===== config.mk =====
export PLATFORM = ihp-sg13g2
export DESIGN_NAME = change_dispenser
export DESIGN_NICKNAME = d
export VERILOG_FILES = /design/src/rtl/change_dispenser.sv
export SDC_FILE = /design/constraint.sdc
export NUM_CORES = 1
export LEC_CHECK = 0
export BUFFER_PORTS_ARGS = -buffer_cell sg13g2_buf_1
export CAP_MARGIN = 30
export CORE_AREA = 30 30 155 158
export DETAILED_ROUTE_END_ITERATION = 10
export DIE_AREA = 0 0 185 188
export SYNTH_ARGS = -nofsm -noshare
export SYNTH_HDL_FRONTEND = slang
export SYNTH_SLANG_ARGS = --single-unit

===== constraint.sdc =====
create_clock -name CLK100MHZ -period 3.15 [get_ports CLK100MHZ]
set_clock_uncertainty 0.1 [all_clocks]
set_input_delay 0 -clock CLK100MHZ [delete_from_list [all_inputs] [get_ports CLK100MHZ]]
set_output_delay 0 -clock CLK100MHZ [all_outputs]
set_load 0.02 [all_outputs]

===== src/rtl/change_dispenser.sv =====
// Change payout engine: greedily ejects 50/20/10/5 coins through a req/ack handshake,
// tracking per-denomination stock, inter-coin settling gap and ejector timeout.
module change_dispenser #(
  parameter int GAP_CYCLES     = 16,
  parameter int TIMEOUT_CYCLES = 1000,
  parameter int INIT_CNT       = 8,
  parameter int CNT_W          = 4
) (
  input  logic       CLK100MHZ,
  input  logic       rst_n,
  input  logic       start,
  input  logic [7:0] amount,
  input  logic       refill,
  input  logic       coin_ack,
  output logic [3:0] coin_req,
  output logic       busy,
  output logic       done,
  output logic       error,
  output logic [7:0] remaining,
  output logic [3:0] stock_empty
);

  localparam int TMR_MAX = (TIMEOUT_CYCLES > GAP_CYCLES) ? TIMEOUT_CYCLES : GAP_CYCLES;
  localparam int TMR_W   = $clog2(TMR_MAX + 1);
  localparam logic [TMR_W-1:0] TMO_LAST   = TMR_W'(TIMEOUT_CYCLES - 1);
  localparam logic [TMR_W-1:0] GAP_LAST   = TMR_W'(GAP_CYCLES - 1);
  localparam logic [CNT_W-1:0] STOCK_INIT = CNT_W'(INIT_CNT);

  typedef enum logic [1:0] {
    S_IDLE   = 2'd0,
    S_SELECT = 2'd1,
    S_REQ    = 2'd2,
    S_GAP    = 2'd3
  } state_t;

  function automatic logic [7:0] coin_value(input logic [3:0] onehot);
    logic [7:0] val;
    case (onehot)
      4'b0001: val = 8'd5;
      4'b0010: val = 8'd10;
      4'b0100: val = 8'd20;
      4'b1000: val = 8'd50;
      default: val = 8'd0;
    endcase
    return val;
  endfunction

  state_t           r_state;
  logic [3:0]       r_coin_req;
  logic             r_busy;
  logic             r_done;
  logic             r_error;
  logic [7:0]       r_remaining;
  logic [TMR_W-1:0] r_tmr;
  logic [CNT_W-1:0] r_stock [4];
  logic [3:0]       r_stock_empty;

  logic             w_refill_take;
  logic             w_ack_take;
  logic [3:0]       w_avail;
  logic [3:0]       w_pick;
  logic             w_mod5_ok;
  logic [7:0]       w_coin_val;
  logic [CNT_W-1:0] w_stock_nxt [4];

  assign coin_req    = r_coin_req;
  assign busy        = r_busy;
  assign done        = r_done;
  assign error       = r_error;
  assign remaining   = r_remaining;
  assign stock_empty = r_stock_empty;

  // Handshake/refill qualification and the greedy denomination choice
  always_comb begin
    w_refill_take = (r_state == S_IDLE) && refill;
    w_ack_take    = (r_state == S_REQ) && coin_ack && (r_coin_req != 4'b0000);
    w_mod5_ok     = ((r_remaining % 8'd5) == 8'd0);
    w_coin_val    = coin_value(r_coin_req);
    for (int i = 0; i < 4; i++) begin
      w_avail[i] = (r_stock[i] != {CNT_W{1'b0}});
    end
    if ((r_remaining >= 8'd50) && w_avail[3]) begin
      w_pick = 4'b1000;
    end else if ((r_remaining >= 8'd20) && w_avail[2]) begin
      w_pick = 4'b0100;
    end else if ((r_remaining >= 8'd10) && w_avail[1]) begin
      w_pick = 4'b0010;
    end else if ((r_remaining >= 8'd5) && w_avail[0]) begin
      w_pick = 4'b0001;
    end else begin
      w_pick = 4'b0000;
    end
  end

  // Next stock value: refill wins in IDLE, an accepted coin decrements its denomination
  always_comb begin
    for (int i = 0; i < 4; i++) begin
      if (w_refill_take) begin
        w_stock_nxt[i] = STOCK_INIT;
      end else if (w_ack_take && r_coin_req[i]) begin
        w_stock_nxt[i] = r_stock[i] - {{(CNT_W-1){1'b0}}, 1'b1};
      end else begin
        w_stock_nxt[i] = r_stock[i];
      end
    end
  end

  // Stock counters and their registered empty flags
  always_ff @(posedge CLK100MHZ or negedge rst_n) begin
    if (!rst_n) begin
      for (int i = 0; i < 4; i++) begin
        r_stock[i]       <= STOCK_INIT;
        r_stock_empty[i] <= (STOCK_INIT == {CNT_W{1'b0}});
      end
    end else begin
      for (int i = 0; i < 4; i++) begin
        r_stock[i]       <= w_stock_nxt[i];
        r_stock_empty[i] <= (w_stock_nxt[i] == {CNT_W{1'b0}});
      end
    end
  end

  // Payout sequencer with registered handshake and status outputs
  always_ff @(posedge CLK100MHZ or negedge rst_n) begin
    if (!rst_n) begin
      r_state     <= S_IDLE;
      r_coin_req  <= 4'b0000;
      r_busy      <= 1'b0;
      r_done      <= 1'b0;
      r_error     <= 1'b0;
      r_remaining <= 8'd0;
      r_tmr       <= {TMR_W{1'b0}};
    end else begin
      r_done <= 1'b0;
      case (r_state)
        S_IDLE: begin
          if (start) begin
            r_remaining <= amount;
            r_error     <= 1'b0;
            r_busy      <= 1'b1;
            r_state     <= S_SELECT;
          end
        end
        S_SELECT: begin
          if (r_remaining == 8'd0) begin
            r_error <= 1'b0;
            r_done  <= 1'b1;
            r_busy  <= 1'b0;
            r_state <= S_IDLE;
          end else if (!w_mod5_ok || (w_pick == 4'b0000)) begin
            // Unpayable amount or stock exhausted: remaining keeps what is still owed
            r_error <= 1'b1;
            r_done  <= 1'b1;
            r_busy  <= 1'b0;
            r_state <= S_IDLE;
          end else begin
            r_coin_req <= w_pick;
            r_tmr      <= {TMR_W{1'b0}};
            r_state    <= S_REQ;
          end
        end
        S_REQ: begin
          if (w_ack_take) begin
            r_coin_req  <= 4'b0000;
            r_remaining <= r_remaining - w_coin_val;
            r_tmr       <= {TMR_W{1'b0}};
            r_state     <= S_GAP;
          end else if (r_tmr == TMO_LAST) begin
            r_coin_req <= 4'b0000;
            r_error    <= 1'b1;
            r_done     <= 1'b1;
            r_busy     <= 1'b0;
            r_state    <= S_IDLE;
          end else begin
            r_tmr <= r_tmr + {{(TMR_W-1){1'b0}}, 1'b1};
          end
        end
        S_GAP: begin
          if (r_tmr == GAP_LAST) begin
            r_state <= S_SELECT;
          end else begin
            r_tmr <= r_tmr + {{(TMR_W-1){1'b0}}, 1'b1};
          end
        end
        default: begin
          r_coin_req <= 4'b0000;
          r_busy     <= 1'b0;
          r_state    <= S_IDLE;
        end
      endcase
    end
  end

endmodule


==> impl_results.md, run 1 <==
* Slew Viols, Final at 0
* Largest net degree at the start of global routing at 9
* Clock Tree Root: buf_4
* IO buf count at 31
* Die height at between 150 and 200 um
* Share of cells above drive strength 1 at 0.0568
* CP cell instances: buf_1, nor2_2, a221oi_1, a21oi_1, and2_1, a221oi_1, buf_1, and4_1, o21ai_1
* Period utilization at 0.619
* Slowest stage delay, CP at ~260 ps
* Worst EP arrival at 1970 ps
* Synth-to-Final Area Change at 5.56%
* Peak VDD IR at around 4.1 mV
* Status: finished, final reports clean
* Vias in the first global route at 3118
* Final wirelength at between 10000 and 15000 um
* Core area at 15500 um^2
* Clk Latency, worst-skew pair at 240 ps
* WL/cell at approximately 25 um
* DP Cell Count at approximately 450
* Initial antenna violation count at 0
* Hold Path Class: in2reg
* TritonCTS Buffers at 9
* Period minus WS final at a little under 2000 ps
* Gr ovfl total at 0
* Main synth FF type: dfrbpq_1
* Maximum Capacitance Violations at 0
* Sum Neg Setup Slack at 0 ps
* Crit end category: register
* Total leakage power at 588 nW
* Max-fanout violation count at 0
* Mapped Cells at 419
* Row cnt at 33
* Hold buffers post-CTS at 12
* First-pass detailed-route iteration total at 4
* Yosys warnings at 1
* Finished Layout Cells at about 480
* Iter 0 DRT Violations at about 160
* Setup bufs post-CTS at 0
* P per Cell Area at about 360 nW/um^2
* Unique cell type count in the Yosys netlist at 36
* Total track usage at 0.0462
* Vias per Instance at between 6 and 7
* Routability Congestion at just under 0.5
* TritonCTS Sinks at 47
* Die ar. at between 30000 and 40000 um^2
* Nets at between 400 and 500
* Initial core utilization at 0.394
* Mapped Area at just over 6000 um^2
* Final core occ at 0.415
* I/O pin total at 32
* Longest Clk Path Bufs at 2
* Fin. Hold Viols at 0
* Setup violations, final at 0
* Post-Syn Nets at between 400 and 500
* Worst-Margin Slew at roughly 330 ps
* Antenna diodes at 0
* Gates resized, CTS repair at 0
* Tapcell Cnt at 0
* Crit path launch type: register
* Residual DRC at 0
* Sequential fraction of the synthesis area at 0.377
* Crit Path Class: reg2reg
* Fmax at around 510 MHz
* Slowest cell on the critical path: dfrbpq_1
* Yosys reg bits at 47
* Mean post-synth cell area at 14.6 um^2
* Dpl ws at around 1200 ps
* Worst slew margin at 0.868
* Die X at 185 um
* RSZ-0062 raised after global routing: no
* Antenna viol nets, final at 0
* CTS tree: built
* Post-route setup slack at about 1200 ps
* Post-DP HPWL at approximately 9400 um
* H-tree depth at 3
* Global-route wire length before repair at between 15000 and 20000 um
* Crit Path Max Fanout at 8
* Via Count at between 3000 and 4000
* Reg clk slew, reported paths at 50 ps
* WP data required at approximately 3200 ps
==> flip-flops by register name (all words and copies together), names as in the netlist <==
name and flops:
done 1, r_tmr 10, busy 1, r_state 2
coin_req 4, stock_empty 4, error 1, remaining 8
r_stock 16
==> worst max-delay path: cells and delay by family, from the launching register on <==
kind | cells | cell delay, ps
AO/OA/AOI/OAI | 4 | 590
buffers and inverters | 2 | 420
flip-flops | 1 | 260
AND/OR/NAND/NOR | 3 | 470
==> worst paths after layout <==
kind,end,slack (ps),cells after the start,startpoint
max,r_tmr[3],1200,9,remaining[2]
min,r_stock[4],90,5,coin_ack
max reg2reg,r_tmr[3],1200,9,remaining[2]
min reg2reg,busy,200,2,busy
max in group asynchronous,stock_empty[3],1830,5,rst_n
min in group asynchronous,busy,310,2,rst_n
==> report_power, final <==
group	internal, mW	total (mW)	switching [mW]
Sequential	1.00	1.10	0.0992
Clock	0.106	0.241	0.134
Combinational	0.382	0.970	0.587
Total	1.49	2.31	0.821
==> final cells by class <==
class | count | area, um^2
Fill cell | 1002 | 9060
Multi-Input combinational cell | 328 | 3260
Sequential cell | 47 | 2300
Timing Repair Buffer | 74 | 646
Clock buffer | 9 | 131
Inverter | 16 | 99.8
Clock inverter | 1 | 5.44
==> synth_stat cells (6+ instances only) <==
cell type	count	share of area
a221oi_1	10	0.024
mux2_1	7	0.021
and2_1	21	0.031
a22oi_1	14	0.025
nand3_1	20	0.030
nand4_1	7	0.012
nor2b_1	15	0.022
o21ai_1	37	0.055
nor4_1	6	0.011
dfrbpq_1	47	0.38
nand2b_1	13	0.019
buf_8	11	0.043
nand3b_1	7	0.015
a21o_1	8	0.017
inv_1	11	0.0098
nor3_1	13	0.019
nand2_1	36	0.043
xnor2_1	9	0.021
and3_1	6	0.012
nor2_1	43	0.051
a21oi_1	25	0.037
buf_1	10	0.012
==> through the flow <==
step,hold WS [ps],power [mW],area (um^2)
floorplan,-2.99,1.93,6100
global placement,119,2.05,6110
detailed placement,123,2.06,6110
CTS,84.4,2.32,6440
global route,121,2.46,6440
finish,93.8,2.31,6440
==> per-layer routing <==
metal	vias to the layer above	share of wire	wire, um	GRT usage
Metal5	-	0	0	0
Metal4	0	0.041	493	0
Metal3	81	0.45	5420	0.0729
Metal2	1404	0.50	6020	0.116
Metal1	1608	-	-	-
==> cells in the final DEF, fill, tap and decap left out, drive strengths merged, types with 10 or more instances in the layout <==
| master | synthesis | final |
|---|---|---|
| nor2b | 19 | 19 |
| a21oi | 25 | 25 |
| nor3 | 13 | 13 |
| nand2 | 36 | 36 |
| dfrbpq | 47 | 47 |
| nand3 | 20 | 20 |
| and2 | 21 | 21 |
| inv | 16 | 17 |
| nor2 | 46 | 46 |
| o21ai | 37 | 37 |
| buf | 28 | 71 |
| a22oi | 14 | 14 |
| nand2b | 17 | 17 |
| a221oi | 10 | 10 |
| dlygate4sd3 | 0 | 12 |
==> kinds of logic (layout without fill, tap and decap cells) <==
logic type / count (synthesis) / after routing / synth area share
and+or+nand+nor: 213 / 213 / 0.322
DFF: 47 / 47 / 0.377
xor gates and xnor gates: 14 / 14 / 0.0333
buffers and inverters: 44 / 100 / 0.0889
AOI/OAI and AO/OA: 94 / 94 / 0.157
muxes: 7 / 7 / 0.0208
Power figures use the tool's default switching activity.
==> run 2: changes to the inputs <==
==> constraint.sdc (replaced) <==
create_clock -name CLK100MHZ -period 2 [get_ports CLK100MHZ]
set_clock_uncertainty 0.1 [all_clocks]
set_input_delay 0 -clock CLK100MHZ [delete_from_list [all_inputs] [get_ports CLK100MHZ]]
set_output_delay 0 -clock CLK100MHZ [all_outputs]
set_load 0.02 [all_outputs]
==> run 2 against run 1 <==
- sequential cell count unchanged
- combinational power rose by 59%
- final area is 0.99% higher
- clock-buffer cell count unchanged
- clock power increased by 55%
- cell count is 1.7% higher
- critical endpoint unchanged
- critical path depth is the same
- worst hold slack worse by 17 ps
- maximum frequency is 4.1% higher
- first-iteration DRC count decreased by 24%
- global-route usage increased by 0.14 points
- worst setup slack lost 1100 ps
==> impl_results.md, run 2 (synthesis gave the netlist of run 1 again) <==
* Sw frac at 0.356 (+0.000674)
* Total leakage power at 581 nW (-1.2%)
* Worst setup startpoint: remaining[6]
* Antenna diodes at 0 (unchanged)
* R2R Setup Slk at 130 ps (-1070 ps)
* I/O pin total at 32 (unchanged)
* Die ar. at 34800 um^2 (unchanged)
* Iter 0 DRT Violations at 121 (-24%)
* Cell internal pwr at 2.36 mW (+59%)
* Period minus WS final at 1870 ps (-76.5 ps)
* Sum Neg Setup Slack at 0 ps (unchanged)
* Seq pwr share at 0.478 (+0.002)
* Finished Layout Cells at 483 (+1.7%)
* RR Startpoint: remaining[6]
* Total track usage at 0.0477 (+0.00142)
* Clk pwr share at 0.102 (-0.002)
* Final wirelength at 12500 um (+4.8%)
* Nets at 497 (+1.6%)
* Initial core utilization at 0.394 (unchanged)
* Switch Pwr at 1.30 mW (+59%)
* Global-route wire length before repair at 19400 um (+1.9%)
* IO buf count at 31 (unchanged)
* Dpl ws at 177 ps (-1070 ps)
* Largest net degree at the start of global routing at 9 (unchanged)
* Core area at 15500 um^2 (unchanged)
* DP Cell Count at 461 (+1.8%)
* Reg area at 2300 um^2 (unchanged)
* Die X at 185 um (unchanged)
* Crit Path Max Fanout at 8 (unchanged)
* Die height at 188 um (unchanged)
* Setup violations, final at 0 (unchanged)
* Maximum Capacitance Violations at 0 (unchanged)
* Worst-Margin Slew at 303 ps (-27.0 ps)
* Crit path launch type: register
* Slowest cell on the critical path: dfrbpq_1
* Hold Path Class: in2reg
* Crit Path Class: reg2reg
* Max reg flops at 16 (unchanged)
* Row cnt at 33 (unchanged)
* Crit end category: register
* Share of cells above drive strength 1 at 0.0621 (+0.00527)
* Commonest non-fill, non-tap cell in the layout: buf_1
* P per Cell Area at 564 nW/um^2 (+57%)
* Logic pwr share at 0.420 (about the same)
* Period utilization at 0.937 (+0.318)
* Final Power at 3.67 mW (+59%)
* Final core occ at 0.420 (+0.00410)
* Worst Setup EP: r_tmr[3]
* Status: finished, final reports clean
* Vias per Instance at 6.54 (+0.38%)
* Via Count at 3157 (+2.1%)
* Tapcell Cnt at 0 (unchanged)
* TritonCTS Sinks at 47 (unchanged)
* WL/cell at 25.9 um (+3.1%)
* Synth-to-Final Area Change at 6.60%
* Largest reg by FF count: r_stock
* Reg clk slew, reported paths at 50 ps (about the same)
* TritonCTS Buffers at 9 (unchanged)
* Antenna viol nets, final at 0 (unchanged)
* Peak VDD IR at 7.77 mV (+91%)
* Max-fanout violation count at 0 (unchanged)
* H-tree depth at 3 (unchanged)
* Longest Clk Path Bufs at 2 (unchanged)
* Clk Latency, worst-skew pair at 230 ps (about the same)
* Worst slew margin at 0.879 (+0.0108)
* Residual DRC at 0 (unchanged)
* CP cell instances: buf_1, nor2b_2, mux2_1, a221oi_1, o21ai_1, xnor2_1, buf_1, and4_1, o21ai_1
* Gates resized, CTS repair at 0 (unchanged)
* Slew Viols, Final at 0 (unchanged)
* WP data required at 2010 ps (-1160 ps)
* Filler Cells Inserted at 1012 (+1.0%)
* Post-route setup slack at 126 ps (-1070 ps)
* Worst Reg-to-Reg Cells at 9 (unchanged)
* Worst EP arrival at 1880 ps (-90 ps)
* Gr ovfl total at 0 (unchanged)
* RSZ-0062 raised after global routing: no
* CTS tree: built
* Routability Congestion at 0.472 (-2.1%)
* First-pass detailed-route iteration total at 4 (unchanged)
* Post-DP HPWL at 9930 um (+5.4%)
* RR Endpoint: r_tmr[3]
* Clock Tree Root: buf_4
* Commonest cells after routing, fill and taps aside: buf_1 (67), dfrbpq_1 (47), nor2_1 (43)
* Multi-input logic area at 3260 um^2 (unchanged)
* Fmax at 534 MHz (+4.1%)
* Fin. Hold Viols at 0 (unchanged)
* Initial antenna violation count at 0 (unchanged)
* Vias in the first global route at 3052 (-2.1%)
* Slowest stage delay, CP at 260 ps (about the same)
==> run 2: worst min path at each step <==
| stage | endpoint | from | depth (start not counted) |
|---|---|---|---|
| after floorplan | busy | rst_n | 0 |
| after global placement | remaining[6] | amount[6] | 3 |
| after detailed placement | remaining[6] | amount[6] | 3 |
| after CTS | busy | coin_ack | 4 |
| after global routing | busy | coin_ack | 4 |
| final | busy | coin_ack | 4 |
==> run 2: metal layers <==
| layer | GRT usage | vias to the layer above | wire length [um] |
|---|---|---|---|
| Metal5 | 0 | - | 0 |
| Metal4 | 0.000622 | 0 | 490 |
| Metal3 | 0.0749 | 94 | 5630 |
| Metal2 | 0.119 | 1444 | 6380 |
| Metal1 | - | 1619 | - |
==> run 2: area by class of cell <==
type | instances | share of cell area
Multi-Input combinational cell | 328 | 0.501
Inverter | 16 | 0.0153
Timing Repair Buffer | 82 | 0.109
Clock inverter | 1 | 0.000837
Sequential cell | 47 | 0.354
Clock buffer | 9 | 0.0201
==> run 2: worst max-delay path, delay by kind of cell (launching register included) <==
| kind | cells | cell delay (ps) |
|---|---|---|
| AOI/OAI and AO/OA | 3 | 310 |
| muxes | 1 | 140 |
| and+or+nand+nor | 2 | 450 |
| buffers and inverters | 2 | 350 |
| DFF | 1 | 260 |
| xor gates and xnor gates | 1 | 140 |
==> run 2: repair_timing <==
item | 4_1_cts | 5_1_grt
endpoints found under the hold margin | 21 | 0
setup buffers | 0 | 0
hold buffers | 12 | 0
endpoints found under the setup margin | 0 | 0
==> run 2: per-stage QoR <==
stage | instance area, um^2 | hold slack (ps)
6_report | 6510 | 76.7
5_1_grt | 6510 | 91.6
4_1_cts | 6510 | 60.5
3_5_place_dp | 6170 | 127
3_3_place_gp | 6170 | 129
2_1_floorplan | 6100 | -2.99
==> run 2: power by group through the flow <==
stage,Sequential (mW),Combinational [mW],Clock (mW)
finish,1.75,1.54,0.373
global route,1.78,1.68,0.420
CTS,1.76,1.53,0.386
detailed placement,1.77,1.49,0
global placement,1.76,1.48,0
floorplan,1.76,1.28,0
==> run 3: changes to the inputs <==
--- a/config.mk
+++ b/config.mk
@@ -6,8 +6,8 @@
 export NUM_CORES = 1
 export LEC_CHECK = 0
 export BUFFER_PORTS_ARGS = -buffer_cell sg13g2_buf_1
-export CAP_MARGIN = 30
 export CORE_AREA = 30 30 155 158
+export CTS_BUF_LIST = sg13g2_buf_8
 export DETAILED_ROUTE_END_ITERATION = 10
 export DIE_AREA = 0 0 185 188
 export SYNTH_ARGS = -nofsm -noshare
==> run 3 against run 2 <==
- worst setup slack better by 8.6 ps
- cell count is 0.83% lower
- maximum frequency is 0.46% higher
- routed wire length is 0.35% lower
- worst hold slack worse by 53 ps
- sequential power hardly changed
- non-clock buffer count is 4 lower
- final area is 0.25% higher
==> impl_results.md, run 3 (synthesis gave the netlist of run 1 again) <==
* Status: finished, final reports clean
* Hold Path Depth at 4 (unchanged)
* Largest net degree at the start of global routing at 9 (unchanged)
* RR Endpoint: r_tmr[3]
* Core area at 15500 um^2 (unchanged)
* Peak VDD IR at 9.78 mV (+26%)
* Total track usage at 0.0471 (-0.000529)
* Filler Cells Inserted at 1002 (-0.99%)
* Setup violations, final at 0 (unchanged)
* Sum Neg Setup Slack at 0 ps (unchanged)
* Worst slew margin at 0.879 (about the same)
* Antenna diodes at 0 (unchanged)
* Worst-Margin Slew at 303 ps (+0.349 ps)
* RR Startpoint: remaining[6]
* Die height at 188 um (unchanged)
* Worst Reg-to-Reg Cells at 9 (unchanged)
* Hold Crit Start: amount[7]
* Clock Tree Root: buf_8
* Total leakage power at 584 nW (+0.48%)
* Hold Path Class: in2reg
* Commonest cells after routing, fill and taps aside: buf_1 (67), dfrbpq_1 (47), nor2_1 (43)
* Fmax at 536 MHz (+0.46%)
* Post-DP HPWL at 9930 um (unchanged)
* Share of cells above drive strength 1 at 0.0626 (+0.000519)
* TritonCTS Buffers at 9 (unchanged)
* Vias per Instance at 6.62 (+1.2%)
* R2R Setup Slk at 130 ps (about the same)
* Gr ovfl total at 0 (unchanged)
* Via Count at 3169 (+0.38%)
* Initial antenna violation count at 0 (unchanged)
* Reg clk slew, reported paths at 30 ps (-20 ps)
* Final Power at 3.86 mW (+5.3%)
* Final wirelength at 12500 um (-0.35%)
* RSZ-0062 raised after global routing: no
* Initial core utilization at 0.394 (unchanged)
* Commonest non-fill, non-tap cell in the layout: buf_1
* Crit path launch type: register
* Max reg flops at 16 (unchanged)
* Crit Path Max Fanout at 8 (unchanged)
* Largest reg by FF count: r_stock
* IO buf count at 31 (unchanged)
* CTS tree: built
* Slowest stage delay, CP at 250 ps (about the same)
* Synth-to-Final Area Change at 6.87%
* Tapcell Cnt at 0 (unchanged)
* Iter 0 DRT Violations at 101 (-17%)
* Slowest cell on the critical path: dfrbpq_1
* Residual DRC at 0 (unchanged)
* Maximum Capacitance Violations at 0 (unchanged)
* Max-fanout violation count at 0 (unchanged)
* Hold path endpoint: remaining[7]
* CP cell instances: buf_1, nor2b_2, mux2_1, a221oi_1, o21ai_1, xnor2_1, buf_1, and4_1, o21ai_1
* Vias in the first global route at 3044 (-0.26%)
* Longest Clk Path Bufs at 2 (unchanged)
* H-tree depth at 3 (unchanged)
* Slew Viols, Final at 0 (unchanged)
* Die X at 185 um (unchanged)
* Fin. Hold Viols at 0 (unchanged)
* Global-route wire length before repair at 19200 um (-0.96%)
* Crit Path Class: reg2reg
* WL/cell at 26.0 um (+0.48%)
* Clk Latency, worst-skew pair at 170 ps (-60 ps)
* I/O pin total at 32 (unchanged)
* Die ar. at 34800 um^2 (unchanged)
* TritonCTS Sinks at 47 (unchanged)
* Period utilization at 0.933 (-0.00429)
* P per Cell Area at 592 nW/um^2 (+5.0%)
* First-pass detailed-route iteration total at 4 (unchanged)
* Antenna viol nets, final at 0 (unchanged)
* Routability Congestion at 0.472 (unchanged)
* Period minus WS final at 1870 ps (-8.58 ps)
* Nets at 493 (-0.80%)
* Crit end category: register
* Finished Layout Cells at 479 (-0.83%)
* Row cnt at 33 (unchanged)
* Worst EP arrival at 1810 ps (-70 ps)
* DP Cell Count at 461 (unchanged)
* WP data required at 1950 ps (-60 ps)
==> run 3: area by class of cell <==
cell class,count,area (um^2),area share
multi-input cells,328,3260,0.500
flip-flops and latches,47,2300,0.353
repair buffers,78,644,0.0987
clock buffers,9,212,0.0325
inverters,16,99.8,0.0153
clock inverters,1,5.44,0.000834
==> run 3: power by group <==
group / internal, mW / total (mW) / switching, mW
registers: 1.58 / 1.76 / 0.176
logic: 0.613 / 1.53 / 0.920
clock network: 0.332 / 0.569 / 0.237
total: 2.53 / 3.86 / 1.33
==> run 3: worst max-delay path by stage <==
stage,to,start,cells after the start
after floorplan,coin_req[0],remaining[5],10
after global placement,r_tmr[3],remaining[6],9
after detailed placement,r_tmr[3],remaining[6],9
after CTS,r_tmr[3],remaining[6],9
after global routing,r_tmr[3],remaining[7],9
final,r_tmr[3],remaining[6],9
==> run 3: stage by stage <==
step / worst slack, ps / cell area [um^2] / hold slack, ps / util
6_report: 134 / 6520 / 24.1 / 0.421
2_1_floorplan: 388 / 6100 / -2.99 / -
5_1_grt: 40.6 / 6520 / 26.4 / 0.421
4_1_cts: 175 / 6520 / 12.7 / 0.421
3_5_place_dp: 177 / 6170 / 127 / 0.398
3_3_place_gp: 252 / 6170 / 129 / 0.398
==> run 3: timing repair <==
item / CTS / global route
hold buffers: 8 / 0
endpoints found under the hold margin: 7 / 0
resized for setup: 0 / 0
setup buffers: 0 / 0
==> run 3: worst max-delay path: cells and delay by family, from the launching register on <==
kind,cells,cell delay [ps]
AOI/OAI and AO/OA,3,310
xor gates and xnor gates,1,140
buffers and inverters,2,360
DFF,1,250
muxes,1,140
and+or+nand+nor,2,440
==> run 3: metal layers <==
layer   routed length (um)  global-route usage  vias to the layer above
Metal1                   -                   -                     1611
Metal2                6230               0.116                     1446
Metal3                5580              0.0753                      110
Metal4                 647             0.00112                        2
Metal5                   4                   0                        -
